The PDK used here is IHP SG13G2 with a modified .lib file: the timing, capacitance and power values were changed, while the .lef, .gds and wire RC files are unchanged. All results below are for the modified .lib, and differ from what the original PDK gives.

<file path="config.mk">
export PLATFORM = ihp-sg13g2
export DESIGN_NAME = mii_uart_arbiter
export DESIGN_NICKNAME = d
export VERILOG_FILES = /design/src/rtl/mii_uart_arbiter_pkg.sv /design/src/rtl/mii_uart_arbiter_frame_fifo.sv /design/src/rtl/mii_uart_arbiter.sv
export SDC_FILE = /design/constraint.sdc
export NUM_CORES = 2
export LEC_CHECK = 0
export BUFFER_PORTS_ARGS = -buffer_cell sg13g2_buf_2
export CAP_MARGIN = 20
export CORE_MARGIN = 30
export CORE_UTILIZATION = 67
export CTS_CLUSTER_SIZE = 4
export DETAILED_ROUTE_END_ITERATION = 16
export HOLD_SLACK_MARGIN = 0.05
export LIB_FILES = /design/modified/sg13g2_stdcell_typ_1p20V_25C.lib
export PLACE_DENSITY = 0.87
export SYNTH_ARGS = -nofsm -noshare
export SYNTH_HDL_FRONTEND = slang
export SYNTH_SLANG_ARGS = --single-unit
</file>
<file path="constraint.sdc">
create_clock -name clk -period 3.68 [get_ports clk]
set_clock_uncertainty 0.2 [all_clocks]
set_input_delay 0.368 -clock clk [delete_from_list [all_inputs] [get_ports clk]]
set_output_delay 0.368 -clock clk [all_outputs]
set_load 0.01 [all_outputs]
</file>
<file path="src/rtl/mii_uart_arbiter_pkg.sv">
// Shared constants for the two-channel MII-to-UART frame arbiter.
package mii_uart_arbiter_pkg;

    // Default upper nibbles of the frame delimiter bytes.
    localparam logic [3:0] SOF_TAG_DEF = 4'hA;
    localparam logic [3:0] EOF_TAG_DEF = 4'hE;

    // FIFO entry is {marker, byte}.
    localparam int ENTRY_W = 9;

    // Scheduler state encoding.
    localparam logic [2:0] ST_IDLE = 3'd0;
    localparam logic [2:0] ST_SOF  = 3'd1;
    localparam logic [2:0] ST_DATA = 3'd2;
    localparam logic [2:0] ST_EOF  = 3'd3;
    localparam logic [2:0] ST_GAP  = 3'd4;

    typedef enum logic [2:0] {
        S_IDLE = ST_IDLE,
        S_SOF  = ST_SOF,
        S_DATA = ST_DATA,
        S_EOF  = ST_EOF,
        S_GAP  = ST_GAP
    } sched_state_t;

endpackage

</file>
<file path="src/rtl/mii_uart_arbiter_frame_fifo.sv">
// Per-channel frame FIFO: stores data bytes and end-of-frame markers,
// counts complete frames and flags overflow. One slot is always held
// back for the marker so a full frame can always be terminated.
module mii_uart_arbiter_frame_fifo
    import mii_uart_arbiter_pkg::*;
#(
    parameter int DEPTH = 128
) (
    input  logic               clk,
    input  logic               reset_n,
    input  logic               push,
    input  logic [7:0]         data,
    input  logic               eof,
    input  logic               pop,
    input  logic               frame_done,
    output logic [ENTRY_W-1:0] head,
    output logic               frame_avail,
    output logic               ovf
);

    localparam int AW = $clog2(DEPTH);
    localparam logic [AW:0] LIM_DATA = (AW+1)'(DEPTH - 1);
    localparam logic [AW:0] LIM_ALL  = (AW+1)'(DEPTH);
    localparam logic [AW:0] ONE      = (AW+1)'(1);

    logic [ENTRY_W-1:0] mem [DEPTH];
    logic [AW-1:0]      wr_ptr;
    logic [AW-1:0]      rd_ptr;
    logic [AW:0]        count;
    logic [AW:0]        frame_cnt;
    logic               eof_pend;
    logic               have_data;

    logic               data_ok;
    logic               mark_req;
    logic               mark_ok;
    logic               wr_en;
    logic               rd_en;
    logic [ENTRY_W-1:0] wr_entry;

    // Decide what (if anything) is written this cycle; data beats a marker.
    always_comb begin
        data_ok  = push && (count < LIM_DATA);
        mark_req = (eof_pend || eof) && !push;
        mark_ok  = mark_req && (count < LIM_ALL) && have_data;
        wr_en    = data_ok || mark_ok;
        rd_en    = pop && (count != '0);
        wr_entry = data_ok ? {1'b0, data} : {1'b1, 8'h00};
    end

    // Storage array; no reset needed, occupancy is tracked by count.
    always_ff @(posedge clk) begin
        if (wr_en) begin
            mem[wr_ptr] <= wr_entry;
        end
    end

    // Pointers, occupancy, frame count, marker bookkeeping and overflow.
    always_ff @(posedge clk or negedge reset_n) begin
        if (!reset_n) begin
            wr_ptr    <= '0;
            rd_ptr    <= '0;
            count     <= '0;
            frame_cnt <= '0;
            eof_pend  <= 1'b0;
            have_data <= 1'b0;
            ovf       <= 1'b0;
        end else begin
            if (wr_en) wr_ptr <= wr_ptr + 1'b1;
            if (rd_en) rd_ptr <= rd_ptr + 1'b1;
            case ({wr_en, rd_en})
                2'b10:   count <= count + ONE;
                2'b01:   count <= count - ONE;
                default: count <= count;
            endcase
            case ({mark_ok, frame_done})
                2'b10:   frame_cnt <= frame_cnt + ONE;
                2'b01:   frame_cnt <= frame_cnt - ONE;
                default: frame_cnt <= frame_cnt;
            endcase
            // An eof coinciding with a byte is deferred one cycle.
            eof_pend <= push ? (eof_pend || eof) : 1'b0;
            if (data_ok)      have_data <= 1'b1;
            else if (mark_ok) have_data <= 1'b0;
            if (push && !data_ok) ovf <= 1'b1;
        end
    end

    assign head        = mem[rd_ptr];
    assign frame_avail = (frame_cnt != '0);

endmodule

</file>
<file path="src/rtl/mii_uart_arbiter.sv">
// Two-channel MII receive to single UART transmitter arbiter. Buffers
// whole frames per channel and sends them round-robin, each wrapped in
// {SOF_TAG,ch} ... {EOF_TAG,ch} delimiter bytes.
//
// state | meaning
// IDLE  | waiting for a complete buffered frame, picks channel
// SOF   | send start tag when UART is free
// DATA  | pop and send bytes until the marker entry is reached
// EOF   | send end tag, record served channel
// GAP   | one idle cycle before rescheduling
module mii_uart_arbiter
    import mii_uart_arbiter_pkg::*;
#(
    parameter int         DEPTH   = 128,
    parameter logic [3:0] SOF_TAG = SOF_TAG_DEF,
    parameter logic [3:0] EOF_TAG = EOF_TAG_DEF
) (
    input  logic       clk,
    input  logic       reset_n,
    input  logic       rdy0,
    input  logic [7:0] q0,
    input  logic       eof0,
    input  logic       rdy1,
    input  logic [7:0] q1,
    input  logic       eof1,
    input  logic       uart_active,
    output logic       uart_dv,
    output logic [7:0] uart_d,
    output logic [1:0] ovf,
    output logic       busy
);

    sched_state_t       state, state_nxt;
    logic               sel, sel_nxt;
    logic               rr_last, rr_nxt;
    logic [1:0]         rdy_q;
    logic [1:0]         push;
    logic [1:0]         pop;
    logic [1:0]         done;
    logic [1:0]         avail;
    logic [ENTRY_W-1:0] head0, head1, head_sel;
    logic               dv_q;
    logic               uart_free;
    logic               issue;
    logic [7:0]         issue_byte;

    assign push      = {rdy1, rdy0} & ~rdy_q;
    assign head_sel  = sel ? head1 : head0;
    // dv_q covers the cycle before uart_tx raises its active flag.
    assign uart_free = !uart_active && !uart_dv && !dv_q;
    assign busy      = (state == S_SOF) || (state == S_DATA) || (state == S_EOF);

    mii_uart_arbiter_frame_fifo #(.DEPTH(DEPTH)) u_fifo0 (
        .clk         (clk),
        .reset_n     (reset_n),
        .push        (push[0]),
        .data        (q0),
        .eof         (eof0),
        .pop         (pop[0]),
        .frame_done  (done[0]),
        .head        (head0),
        .frame_avail (avail[0]),
        .ovf         (ovf[0])
    );

    mii_uart_arbiter_frame_fifo #(.DEPTH(DEPTH)) u_fifo1 (
        .clk         (clk),
        .reset_n     (reset_n),
        .push        (push[1]),
        .data        (q1),
        .eof         (eof1),
        .pop         (pop[1]),
        .frame_done  (done[1]),
        .head        (head1),
        .frame_avail (avail[1]),
        .ovf         (ovf[1])
    );

    // Scheduler next-state, FIFO pop and UART issue decisions.
    always_comb begin
        state_nxt  = state;
        sel_nxt    = sel;
        rr_nxt     = rr_last;
        issue      = 1'b0;
        issue_byte = 8'h00;
        pop        = 2'b00;
        done       = 2'b00;
        unique case (state)
            S_IDLE: begin
                if (|avail) begin
                    sel_nxt   = (&avail) ? ~rr_last : avail[1];
                    state_nxt = S_SOF;
                end
            end
            S_SOF: begin
                if (uart_free) begin
                    issue      = 1'b1;
                    issue_byte = {SOF_TAG, 3'b000, sel};
                    state_nxt  = S_DATA;
                end
            end
            S_DATA: begin
                if (uart_free) begin
                    pop = sel ? 2'b10 : 2'b01;
                    if (head_sel[8]) begin
                        done      = sel ? 2'b10 : 2'b01;
                        state_nxt = S_EOF;
                    end else begin
                        issue      = 1'b1;
                        issue_byte = head_sel[7:0];
                    end
                end
            end
            S_EOF: begin
                if (uart_free) begin
                    issue      = 1'b1;
                    issue_byte = {EOF_TAG, 3'b000, sel};
                    rr_nxt     = sel;
                    state_nxt  = S_GAP;
                end
            end
            S_GAP: begin
                state_nxt = S_IDLE;
            end
            default: begin
                state_nxt = S_IDLE;
            end
        endcase
    end

    // Scheduler registers, rdy edge history and UART handshake outputs.
    always_ff @(posedge clk or negedge reset_n) begin
        if (!reset_n) begin
            state   <= S_IDLE;
            sel     <= 1'b0;
            rr_last <= 1'b1;
            rdy_q   <= 2'b00;
            uart_dv <= 1'b0;
            uart_d  <= 8'h00;
            dv_q    <= 1'b0;
        end else begin
            state   <= state_nxt;
            sel     <= sel_nxt;
            rr_last <= rr_nxt;
            rdy_q   <= {rdy1, rdy0};
            uart_dv <= issue;
            dv_q    <= uart_dv;
            if (issue) uart_d <= issue_byte;
        end
    end

endmodule

</file>
<file path="ihp-sg13g2_excerpts/config.mk">
# From ihp-sg13g2/config.mk (excerpt)
# A value set with ?= is a default, which the design's own settings replace.
export DONT_USE_CELLS += \
sg13g2_lgcp_1 \
sg13g2_sighold \
sg13g2_slgcp_1 \
sg13g2_dfrbp_2
export IO_PLACER_V ?= Metal2
export IO_PLACER_H ?= Metal3
export MIN_ROUTING_LAYER    ?= Metal2
export MAX_ROUTING_LAYER    ?= Metal5
</file>
<file path="ihp-sg13g2_excerpts/tech.lef">
# From ihp-sg13g2/lef/sg13g2_tech.lef (excerpt)
LAYER Metal1
  TYPE ROUTING ;
  DIRECTION HORIZONTAL ;
  PITCH 0.42 ;
  WIDTH 0.16 ;
END Metal1
LAYER Metal2
  TYPE ROUTING ;
  DIRECTION VERTICAL ;
  PITCH 0.48 ;
  WIDTH 0.20 ;
END Metal2
LAYER Metal3
  TYPE ROUTING ;
  DIRECTION HORIZONTAL ;
  PITCH 0.42 ;
  WIDTH 0.20 ;
END Metal3
LAYER Metal4
  TYPE ROUTING ;
  DIRECTION VERTICAL ;
  PITCH 0.48 ;
  WIDTH 0.20 ;
END Metal4
LAYER Metal5
  TYPE ROUTING ;
  DIRECTION HORIZONTAL ;
  PITCH 0.42 ;
  WIDTH 0.20 ;
END Metal5
# From ihp-sg13g2/lef/sg13g2_stdcell.lef (excerpt)
SITE CoreSite
  CLASS CORE ;
  SIZE 0.48 BY 3.78 ;
END CoreSite
</file>
<file path="ihp-sg13g2_excerpts/setRC.tcl">
# From ihp-sg13g2/setRC.tcl (excerpt)
# kohm/um and pF/um, for estimates until the routed wires are extracted.
set_layer_rc -layer Metal2 -resistance 2.53519E-03 -capacitance 1.69121E-04
set_layer_rc -layer Metal3 -resistance 1.54329E-03 -capacitance 1.82832E-04
set_layer_rc -layer Metal4 -resistance 6.31424E-04 -capacitance 1.66454E-04
set_layer_rc -layer Metal5 -resistance 6.84051E-04 -capacitance 8.57431E-05
set_wire_rc -signal -resistance 2.07259E-03 -capacitance 1.73072E-04
set_wire_rc -clock -resistance 2.48603E-03 -capacitance 1.44812E-04
</file>
<file path="ihp-sg13g2_excerpts/modified/cells.lib">
/* modified .lib (not the original values) */
/* Excerpt of the modified library that the flow read. Cells: for some kinds of gate, the type with
   the most instances after synthesis of run 1. It also covers part of the worst setup path after
   synthesis of run 1. Some of that path's arcs have their delay table, with only the index points
   near the path's slews and loads. Where several tables fit an arc's edges, the slowest sets its
   delay; tables that set no delay on this path are left out. The other tables are samples, cut to
   their first index points. Everything else is left out. */
/* /design/modified/sg13g2_stdcell_typ_1p20V_25C.lib (modified) */
library (sg13g2_stdcell_typ_1p20V_25C) {
  delay_model : table_lookup;
  capacitive_load_unit (1,pf);
  leakage_power_unit : "1pW";
  time_unit : "1ns";
  voltage_unit : "1V";
  nom_voltage : 1.2;
  power_lut_template (POWER_7x7ds1) {
    variable_1 : input_transition_time;
    variable_2 : total_output_net_capacitance;
  }
  lu_table_template (TIMING_DELAY_7x7ds1) {
    variable_1 : input_net_transition;
    variable_2 : total_output_net_capacitance;
  }
  power_lut_template (passive_POWER_7x1ds1) {
    variable_1 : input_transition_time;
  }
  cell (sg13g2_a21oi_1) {
    area : 9.072;
    cell_leakage_power : 81.2787;
    pin (Y) {
      direction : "output";
      function : "!((A1*A2)+B1)";
      timing () {
        related_pin : "A1";
        timing_sense : negative_unate;
        timing_type : combinational;
        cell_rise (TIMING_DELAY_7x7ds1) {
          index_1 ("0.0186, 0.0966");
          index_2 ("0.001, 0.0234, 0.039");
          values ( \
            "0.0464411, 0.176916, 0.266049", \
            "0.0719213, 0.20905, 0.298603" \
          );
        }
      }
    }
    pin (A1) {
      direction : "input";
      capacitance : 0.00295364;
      rise_capacitance : 0.0029262;
      fall_capacitance : 0.00298108;
    }
    pin (A2) {
      direction : "input";
      capacitance : 0.0029885;
      rise_capacitance : 0.0030339;
      fall_capacitance : 0.0029431;
    }
    pin (B1) {
      direction : "input";
      capacitance : 0.00282072;
      rise_capacitance : 0.00288982;
      fall_capacitance : 0.00275163;
    }
  }
  cell (sg13g2_and2_1) {
    area : 9.072;
    cell_leakage_power : 141.738;
    pin (X) {
      direction : "output";
      function : "(A*B)";
      timing () {
        related_pin : "B";
        timing_sense : positive_unate;
        timing_type : combinational;
        cell_fall (TIMING_DELAY_7x7ds1) {
          index_1 ("0.0186, 0.0966, 0.174");
          index_2 ("0.001, 0.0234");
          values ( \
            "0.0718904, 0.138019", \
            "0.113918, 0.18137", \
            "0.141409, 0.210437" \
          );
        }
      }
    }
    pin (A) {
      direction : "input";
      capacitance : 0.00256799;
      rise_capacitance : 0.00256981;
      fall_capacitance : 0.00256615;
    }
    pin (B) {
      direction : "input";
      capacitance : 0.00256148;
      rise_capacitance : 0.00261539;
      fall_capacitance : 0.00250757;
    }
  }
  cell (sg13g2_buf_1) {
    area : 7.2576;
    cell_leakage_power : 60.6744;
    pin (X) {
      direction : "output";
      function : "A";
    }
    pin (A) {
      direction : "input";
      capacitance : 0.00205968;
      rise_capacitance : 0.00208638;
      fall_capacitance : 0.00203299;
    }
  }
  cell (sg13g2_buf_16) {
    area : 45.36;
    pin (X) {
      direction : "output";
      function : "A";
      timing () {
        related_pin : "A";
        timing_sense : positive_unate;
        timing_type : combinational;
        cell_rise (TIMING_DELAY_7x7ds1) {
          index_1 ("0.0186, 0.0966");
          index_2 ("0.001, 0.3744");
          values ( \
            "0.0380593, 0.0883606", \
            "0.0636548, 0.114768" \
          );
        }
      }
    }
    pin (A) {
      direction : "input";
      capacitance : 0.0155154;
      rise_capacitance : 0.0157756;
      fall_capacitance : 0.0152552;
    }
  }
  cell (sg13g2_dfrbpq_1) {
    area : 48.9888;
    cell_leakage_power : 393.097;
    pin (Q) {
      direction : "output";
      function : "IQ";
      timing () {
        related_pin : "CLK";
        timing_sense : non_unate;
        timing_type : rising_edge;
        cell_rise (TIMING_DELAY_7x7ds1) {
          index_1 ("0.0186, 0.0966");
          index_2 ("0.001, 0.0234, 0.039");
          values ( \
            "0.0984766, 0.13958, 0.166869", \
            "0.122146, 0.163612, 0.190974" \
          );
        }
      }
    }
    pin (CLK) {
      direction : "input";
      capacitance : 0.00265889;
      rise_capacitance : 0.00285058;
      fall_capacitance : 0.00243526;
      internal_power () {
        rise_power (passive_POWER_7x1ds1) {
          index_1 ("0.0186, 0.0966");
          values ( \
            "0.0125934, 0.012153" \
          );
        }
      }
    }
    pin (D) {
      direction : "input";
      capacitance : 0.00136284;
      rise_capacitance : 0.00135315;
      fall_capacitance : 0.00137253;
    }
    pin (RESET_B) {
      direction : "input";
      capacitance : 0.00488319;
      rise_capacitance : 0.00489273;
      fall_capacitance : 0.00487524;
    }
    ff (IQ,IQN) {
      clear : "RESET_B'";
      clocked_on : "CLK";
      next_state : "D";
    }
  }
  cell (sg13g2_inv_1) {
    area : 5.4432;
    cell_leakage_power : 45.3623;
    pin (Y) {
      direction : "output";
      function : "!(A)";
      timing () {
        related_pin : "A";
        timing_sense : negative_unate;
        timing_type : combinational;
        cell_rise (TIMING_DELAY_7x7ds1) {
          index_1 ("0.0186, 0.0966");
          index_2 ("0.001, 0.0234");
          values ( \
            "0.0127501, 0.0526361", \
            "0.0246967, 0.078975" \
          );
        }
      }
    }
    pin (A) {
      direction : "input";
      capacitance : 0.00249468;
      rise_capacitance : 0.0025397;
      fall_capacitance : 0.00244967;
    }
  }
  cell (sg13g2_mux2_1) {
    area : 18.144;
    cell_leakage_power : 150.267;
    pin (X) {
      direction : "output";
      function : "(!S*A0)+(S*A1)";
      timing () {
        related_pin : "A0";
        timing_sense : positive_unate;
        timing_type : combinational;
        cell_rise (TIMING_DELAY_7x7ds1) {
          index_1 ("0.0186, 0.0966, 0.174");
          index_2 ("0.001, 0.0234");
          values ( \
            "0.0583219, 0.110455", \
            "0.0845385, 0.136917", \
            "0.102379, 0.155416" \
          );
        }
      }
      internal_power () {
        related_pin : "S";
        rise_power (POWER_7x7ds1) {
          index_1 ("0.0186, 0.0966, 0.174");
          index_2 ("0.001, 0.0234");
          values ( \
            "0.0117998, 0.0122946", \
            "0.0116811, 0.0121507", \
            "0.0116405, 0.0120181" \
          );
        }
      }
    }
    pin (A0) {
      direction : "input";
      capacitance : 0.00247469;
      rise_capacitance : 0.00251248;
      fall_capacitance : 0.00243689;
    }
    pin (A1) {
      direction : "input";
      capacitance : 0.0025673;
      rise_capacitance : 0.00260494;
      fall_capacitance : 0.00252966;
    }
    pin (S) {
      direction : "input";
      capacitance : 0.00449478;
      rise_capacitance : 0.00453597;
      fall_capacitance : 0.00445359;
    }
  }
  cell (sg13g2_nand2_1) {
    area : 7.2576;
    cell_leakage_power : 86.9328;
    pin (Y) {
      direction : "output";
      function : "!(A*B)";
      timing () {
        related_pin : "A";
        timing_sense : negative_unate;
        timing_type : combinational;
        cell_fall (TIMING_DELAY_7x7ds1) {
          index_1 ("0.0186, 0.0966");
          index_2 ("0.001, 0.0234");
          values ( \
            "0.0316568, 0.130349", \
            "0.0555778, 0.173879" \
          );
        }
      }
      timing () {
        related_pin : "B";
        timing_sense : negative_unate;
        timing_type : combinational;
        cell_rise (TIMING_DELAY_7x7ds1) {
          index_1 ("0.0186, 0.0966, 0.174");
          index_2 ("0.001, 0.0234");
          values ( \
            "0.0278031, 0.0947488", \
            "0.0548484, 0.140147", \
            "0.0692348, 0.176505" \
          );
        }
      }
    }
    pin (A) {
      direction : "input";
      capacitance : 0.00285707;
      rise_capacitance : 0.00289836;
      fall_capacitance : 0.00281578;
    }
    pin (B) {
      direction : "input";
      capacitance : 0.00294834;
      rise_capacitance : 0.00306507;
      fall_capacitance : 0.0028316;
    }
  }
  cell (sg13g2_nor2_1) {
    area : 7.2576;
    cell_leakage_power : 58.8757;
    pin (Y) {
      direction : "output";
      function : "!(A+B)";
    }
    pin (A) {
      direction : "input";
      capacitance : 0.0026758;
      rise_capacitance : 0.00265072;
      fall_capacitance : 0.00270088;
    }
    pin (B) {
      direction : "input";
      capacitance : 0.00256877;
      rise_capacitance : 0.00263364;
      fall_capacitance : 0.0025039;
    }
  }
  cell (sg13g2_nor3_1) {
    area : 9.072;
    pin (Y) {
      direction : "output";
      function : "!(A+B+C)";
      timing () {
        related_pin : "C";
        timing_sense : negative_unate;
        timing_type : combinational;
        cell_rise (TIMING_DELAY_7x7ds1) {
          index_1 ("0.0186, 0.0966");
          index_2 ("0.001, 0.0234");
          values ( \
            "0.0401281, 0.186809", \
            "0.0583474, 0.208284" \
          );
        }
      }
    }
    pin (A) {
      direction : "input";
      capacitance : 0.00264966;
      rise_capacitance : 0.00261371;
      fall_capacitance : 0.0026856;
    }
    pin (B) {
      direction : "input";
      capacitance : 0.00265959;
      rise_capacitance : 0.00265113;
      fall_capacitance : 0.00266805;
    }
    pin (C) {
      direction : "input";
      capacitance : 0.00255091;
      rise_capacitance : 0.00261904;
      fall_capacitance : 0.00248278;
    }
  }
  cell (sg13g2_o21ai_1) {
    area : 9.072;
    cell_leakage_power : 102.578;
    pin (Y) {
      direction : "output";
      function : "!((A1+A2)*B1)";
      timing () {
        related_pin : "B1";
        timing_sense : negative_unate;
        timing_type : combinational;
        when : "(!A1 * A2)";
        cell_fall (TIMING_DELAY_7x7ds1) {
          index_1 ("0.0186, 0.0966");
          index_2 ("0.001, 0.0234");
          values ( \
            "0.0280899, 0.115387", \
            "0.0472132, 0.151713" \
          );
        }
      }
      internal_power () {
        related_pin : "B1";
        rise_power (POWER_7x7ds1) {
          index_1 ("0.0186, 0.0966, 0.174");
          index_2 ("0.001, 0.0234");
          values ( \
            "0.001519, 0.00197964", \
            "0.00138144, 0.00176794", \
            "0.00151444, 0.00163819" \
          );
        }
      }
    }
    pin (A1) {
      direction : "input";
      capacitance : 0.00229265;
      rise_capacitance : 0.00235564;
      fall_capacitance : 0.00222967;
    }
    pin (A2) {
      direction : "input";
      capacitance : 0.00227161;
      rise_capacitance : 0.00239873;
      fall_capacitance : 0.00214449;
    }
    pin (B1) {
      direction : "input";
      capacitance : 0.00218255;
      rise_capacitance : 0.00224374;
      fall_capacitance : 0.00212136;
    }
  }
  cell (sg13g2_or2_1) {
    area : 9.072;
    cell_leakage_power : 63.1923;
    pin (X) {
      direction : "output";
      function : "(A+B)";
      timing () {
        related_pin : "A";
        timing_sense : positive_unate;
        timing_type : combinational;
        cell_rise (TIMING_DELAY_7x7ds1) {
          index_1 ("0.0186, 0.0966, 0.174");
          index_2 ("0.001, 0.0234, 0.039");
          values ( \
            "0.0552394, 0.119894, 0.162459", \
            "0.0916598, 0.156827, 0.199444", \
            "0.115147, 0.181167, 0.223743" \
          );
        }
      }
    }
    pin (A) {
      direction : "input";
      capacitance : 0.00167875;
      rise_capacitance : 0.00167232;
      fall_capacitance : 0.00168517;
    }
    pin (B) {
      direction : "input";
      capacitance : 0.00156204;
      rise_capacitance : 0.00159729;
      fall_capacitance : 0.00152678;
    }
  }
  cell (sg13g2_tiehi) {
    area : 7.2576;
    cell_leakage_power : 45.8722;
    pin (L_HI) {
      direction : "output";
      function : "1";
    }
  }
  cell (sg13g2_xnor2_1) {
    area : 14.5152;
    cell_leakage_power : 134.389;
    pin (Y) {
      direction : "output";
      function : "!(A^B)";
      timing () {
        related_pin : "A";
        timing_sense : non_unate;
        timing_type : combinational;
        cell_rise (TIMING_DELAY_7x7ds1) {
          index_1 ("0.0186, 0.0966");
          index_2 ("0.001, 0.0234");
          values ( \
            "0.0435169, 0.149132", \
            "0.0655502, 0.174866" \
          );
        }
      }
    }
    pin (A) {
      direction : "input";
      capacitance : 0.00410391;
      rise_capacitance : 0.00412814;
      fall_capacitance : 0.00407968;
    }
    pin (B) {
      direction : "input";
      capacitance : 0.00371447;
      rise_capacitance : 0.00373002;
      fall_capacitance : 0.00369892;
    }
  }
}
</file>
The following results are with the modified .lib, not the original.
---- Cells and area after synthesis of run 1, for the excerpt's cell types ----
instances and area
  cell type                      number  area (um^2)
  dfrbpq_1                       2387    116936.3
  nand2_1                        1365    9906.6
  o21ai_1                        1199    10877.3
  mux2_1                         1061    19250.8
  buf_1                          393     2852.2
  nor2_1                         332     2409.5
  a21oi_1                        166     1506.0
  and2_1                         54      489.9
  xnor2_1                        51      740.3
  nor3_1                         33      299.4
  inv_1                          25      136.1
  or2_1                          14      127.0
  buf_16                         6       272.2
  tiehi                          1       7.3
  types not in the excerpt (29)  1601    38719.5
  all cells                      8688    204530.3

---- Slew, load and delay along the worst setup path after synthesis of run 1 ----
OpenSTA, ideal clock, no wires.
launch
  path type ............................... input -> register
  input arrival ........................... 0.3680 ns
arcs
  cell type  pins      transitions   input transition (ns)  fanout  load capacitance (pF)  cell delay (ns)
  nand2b_1   B -> Y    fall -> rise  0.0000                 1       0.0079                 0.0405
  buf_8      A -> X    rise -> rise  0.0466                 5       0.0133                 0.0505
  nand4_1    D -> Y    rise -> fall  0.0147                 3       0.0078                 0.1423
  and2_1     B -> X    fall -> fall  0.1283                 1       0.0077                 0.1454
  buf_8      A -> X    fall -> fall  0.0437                 10      0.0328                 0.0587
  nand2b_2   A_N -> Y  fall -> fall  0.0194                 3       0.0087                 0.1071
  nor3_1     C -> Y    fall -> rise  0.0438                 1       0.0079                 0.0917
  buf_8      A -> X    rise -> rise  0.1019                 7       0.0333                 0.0736
  buf_16     A -> X    rise -> rise  0.0228                 10      0.0399                 0.0447
  nand2_1    A -> Y    rise -> fall  0.0164                 1       0.0032                 0.0407
  buf_4      A -> X    fall -> fall  0.0407                 9       0.0303                 0.0636
  buf_8      A -> X    fall -> fall  0.0261                 10      0.0221                 0.0504
  nand2_1    B -> Y    fall -> rise  0.0164                 1       0.0022                 0.0307
  o21ai_1    B1 -> Y   rise -> fall  0.0232                 1       0.0014                 0.0307
at the end point
  data arrival time ....................... 1.3385 ns
  required time ........................... 3.4032 ns
  setup slack ............................. 2.0647 ns

The following results are with the modified .lib, not the original.
==> results.py, run 1 <==
metrics = {
    "placed_design": {
        "post_dp_cell_area_um2": 217200,
        "hpwl_mm": 315.8,
        "portBuffers": 34,
        "gp_congestion": 0.5126,
    },
    "logic_synthesis": {
        "yosysTopAreaCellShare_pct": 57.17,
        "synthTopCellsByArea": "dfrbpq_1 (57%), mux4_1 (13%), mux2_1 (9.4%)",
        "syn_avg_cell_area_um2": 23.54,
        "synth_cell_types": 43,
        "synthFlopType": "dfrbpq_1",
        "yosysSeqAreaShare_pct": 57.17,
        "synth.most_common_cell": "dfrbpq_1",
        "netlist_instances": 8688,
        "yosys_warnings": 1,
        "synth-seq-cells": 2387,
        "synth_commonest_cells": "dfrbpq_1 (2387), nand2_1 (1365), o21ai_1 (1199), mux2_1 (1061), mux4_1 (692)",
        "netlist_area_um2": 204500,
        "synth_top_area_cell": "dfrbpq_1",
    },
    "cts": {
        "cts.sinks": 2387,
        "hold_buffers": 2134,
        "ctsResizeCount": 0,
        "cts_setup_buffers": 0,
        "root_buffer": "buf_16",
        "cts_max_path_buffers": 4,
        "htreeDepth": 7,
        "cts_buffers": 742,
    },
    "die": {
        "rows": 146,
        "fp.dieW_um": 612.5,
        "die_h_um": 612.5,
        "initial_core_util_pct": 67.14,
        "io_pins": 35,
    },
    "run_status": {
        "stop_stage": "clock tree synthesis (4_1_cts)",
        "status": "stopped before the end",
        "toolErrorMsg": "[ERROR DPL-0033] detailed placement checks failed during check placement.",
    },
}
-- metrics by stage --
stage	util (%)	std cells	setup WS (ps)
detailed placement	71.29	11100	801.1
global placement	71.29	11100	893.7
floorplan	-	10990	2065
-- cell families after synthesis --
logic type / synth area share, %
compound gates: 6.438
xor+xnor: 0.4400
buf+inv: 6.094
flops: 57.17
mux: 22.31
other cells: 0.003548
simple gates: 7.539
==> run 2, diff against run 1 <==
--- a/config.mk
+++ b/config.mk
@@ -8,12 +8,10 @@
 export BUFFER_PORTS_ARGS = -buffer_cell sg13g2_buf_2
 export CAP_MARGIN = 20
 export CORE_MARGIN = 30
-export CORE_UTILIZATION = 67
-export CTS_CLUSTER_SIZE = 4
+export CORE_UTILIZATION = 40
 export DETAILED_ROUTE_END_ITERATION = 16
-export HOLD_SLACK_MARGIN = 0.05
 export LIB_FILES = /design/modified/sg13g2_stdcell_typ_1p20V_25C.lib
-export PLACE_DENSITY = 0.87
+export PLACE_DENSITY_LB_ADDON = 0.15
 export SYNTH_ARGS = -nofsm -noshare
 export SYNTH_HDL_FRONTEND = slang
 export SYNTH_SLANG_ARGS = --single-unit
The following results are with the modified .lib, not the original.
==> results.py, run 2 <==
metrics = {
    "logic_synthesis": {
        "netlist_instances": 8688,
        "netlist_area_um2": 204500,
        "synthFlopType": "dfrbpq_1",
        "yosys_warnings": 1,
        "synth-seq-cells": 2387,
        "synth.most_common_cell": "dfrbpq_1",
        "synth_top_area_cell": "dfrbpq_1",
        "synth_commonest_cells": "dfrbpq_1 (2387), nand2_1 (1365), o21ai_1 (1199), mux2_1 (1061), mux4_1 (692)",
        "syn_avg_cell_area_um2": 23.54,
        "yosysSeqAreaShare_pct": 57.17,
        "yosysTopAreaCellShare_pct": 57.17,
        "synthTopCellsByArea": "dfrbpq_1 (57%), mux4_1 (13%), mux2_1 (9.4%)",
        "synth_cell_types": 43,
    },
    "setup_path": {
        "path_max_fanout": 8,
        "max_stage_delay_ps": 410,
        "path_cells": "dlygate4sd3_1, buf_2, nand2b_1, nand4_1, and2_1, nand2b_2, nor3_1, buf_2, nand2_1, buf_1, nand2_1, o21ai_1",
        "crit_arrival_ps": 2730,
        "worst-setup-path-type": "input pin to register",
        "crit_family": "simple AND/OR/NAND/NOR gates",
        "critical-path-slowest-cell": "nor3_1",
        "required_ps": 3680,
        "crit_path_end_kind": "register",
        "crit_path_start_kind": "input pin",
        "critPathBufInv": 4,
    },
    "sta": {
        "rsz0062_at_grt": "false",
        "slew_violations": 0,
        "max_freq_mhz": 366.3,
        "drv_fanout": 2,
        "post-route-min-period_ps": 2730,
        "whs_ps": -5.037,
        "fin_crit_sh_pct": 74.19,
        "fin_setup_tns_ps": 0,
        "setup_ws_ps": 949.8,
        "finalSetupViolations": 0,
        "relSlewSlack_pct": 68.31,
        "finalHoldViolations": 89,
        "tightestPinTransition_ps": 794.6,
    },
    "pwr": {
        "internal_power_uw": 70790,
        "power.leakage_uw": 14.04,
        "peakVddDrop_v": 0.01021,
        "swShare_pct": 17.41,
        "p_comb_share_pct": 21.3,
        "p_per_area_nw_per_um2": 349.3,
        "p_sw_uw": 14920,
        "pwr-share-seq_pct": 52.7,
        "clkPwrFrac_pct": 26.0,
    },
    "cells_and_area": {
        "top_regs": "u_fifo0.mem x1152, u_fifo1.mem x1152",
        "areaGrowthSynthToFinish_pct": 20.01,
        "utilization_pct": 48.07,
        "final_common_cell": "dfrbpq_1",
        "nNetsFinal": 12140,
        "final_cell_mix": "dfrbpq_1 (2387), tiehi (2304), nand2_1 (1365)",
        "num-fill-cells": 28110,
        "drive_gt1_share_pct": 4.399,
    },
    "detailed_routing": {
        "first_pass_iters": 5,
        "wl_per_cell_um": 37.77,
        "ant_nets": 0,
        "routed_wl_mm": 458.7,
        "drt_iter0_markers": 3781,
        "viasPerCell": 6.182,
        "drc": 0,
        "via_count": 75080,
    },
    "cts": {
        "root_buffer": "buf_16",
        "hold_buffers": 609,
        "htreeDepth": 6,
        "ctsResizeCount": 0,
        "cts.sinks": 2387,
        "cts_buffers": 372,
        "cts_max_path_buffers": 4,
        "path_clk_slew_ps": 20,
        "cts_setup_buffers": 0,
        "cts_tree": "done",
        "clk_latency_ps": 290,
    },
    "placed_design": {
        "hpwl_mm": 347.0,
        "gp_congestion": 0.4660,
        "portBuffers": 34,
        "pre_cts_ws_ps": 827.3,
    },
    "grt": {
        "grt_pass1_vias": 78430,
        "grt_pass1_wl_mm": 659.5,
        "antenna_found_initial": 13,
        "grt_usage_pct": 9.560,
        "grt_max_degree": 9,
        "grt_overflow": 0,
    },
    "die": {
        "fp.dieW_um": 775.1,
        "io_pins": 35,
        "well_tap_count": 0,
        "core_area_um2": 510600,
        "rows": 189,
        "die_h_um": 775.1,
        "initial_core_util_pct": 40.06,
        "dieArea_um2": 600700,
    },
    "run_status": {
        "violations": "negative hold slack, max-fanout violations",
        "status": "finished with violations",
    },
    "flow_run": {
        "maxCapViolCount": 0,
    },
    "min_path": {
        "hp-class": "register to register",
    },
}
run 2: metal layers:
metal	part of all wire [%]	wire, um	up-vias	GRT usage (%)
Metal1	-	-	37950	-
Metal4	2.9	13230	18	0.2663
Metal2	54	245700	35860	23.43
Metal3	43	198800	1248	15.22
Metal5	0.21	945	-	0.06066
run 2: stage by stage:
| stage | power, uW | instances | hold WS [ps] | instance area [um2] |
|---|---|---|---|---|
| after floorplan | 59720 | 10990 | -56.86 | 221200 |
| after global placement | 62910 | 11140 | -27.17 | 217600 |
| after detailed placement | 63030 | 11140 | -25.11 | 217600 |
| after CTS | 85910 | 12140 | 0.01699 | 245400 |
| after global routing | 87840 | 12140 | 3.693 | 245400 |
| final | 85730 | 12150 | -5.037 | 245500 |
run 2: layout make-up:
class,instances,area (um2),area share (%)
Sequential cell,2387,116900,47.64
Multi-Input combinational cell,5258,75130,30.61
Timing Repair Buffer,1769,18620,7.585
Clock buffer,394,17870,7.281
Tie cell,2304,16720,6.812
Inverter,28,157.9,0.06431
Antenna cell,5,27.22,0.01109
run 2: worst paths after layout:
| check | slack [ps] | cells after the start | startpoint | to |
|---|---|---|---|---|
| setup / recovery | 950 | 12 | rdy1 | u_fifo1.mem[49][2] |
| hold reg to reg | -5 | 2 | u_fifo1.mem[101][5] | u_fifo1.mem[101][5] |
| setup reg to reg | 960 | 12 | u_fifo1.rd_ptr[0] | uart_d[5] |
| hold / removal | -5 | 2 | u_fifo1.mem[101][5] | u_fifo1.mem[101][5] |
| min in group asynchronous | 330 | 2 | reset_n | u_fifo1.ovf |
| max in group asynchronous | 2290 | 6 | reset_n | uart_d[0] |
run 2: cells by family after synthesis:
kind of cell | share of synthesized area, %
flip-flops | 57.17
AND/OR/NAND/NOR | 7.539
multiplexers | 22.31
AO/OA/AOI/OAI | 6.438
buffers and inverters | 6.094
XOR/XNOR | 0.4400
other | 0.003548
run 2: worst min-delay path, stage by stage, from the launching register on:
cell and delay [ps]:
dfrbpq_1 110, nand2_1 30, o21ai_1 30
run 2: power by group through the flow:
stage          logic, uW  clock network, uW  registers (uW)
2_1_floorplan      14900                  0           44800
3_3_place_gp       17600                  0           45300
3_5_place_dp       17600                  0           45400
4_1_cts            18300              22400           45100
5_1_grt            19100              23400           45300
6_report           18300              22300           45100
No activity file was read; power rests on OpenSTA's default activity.
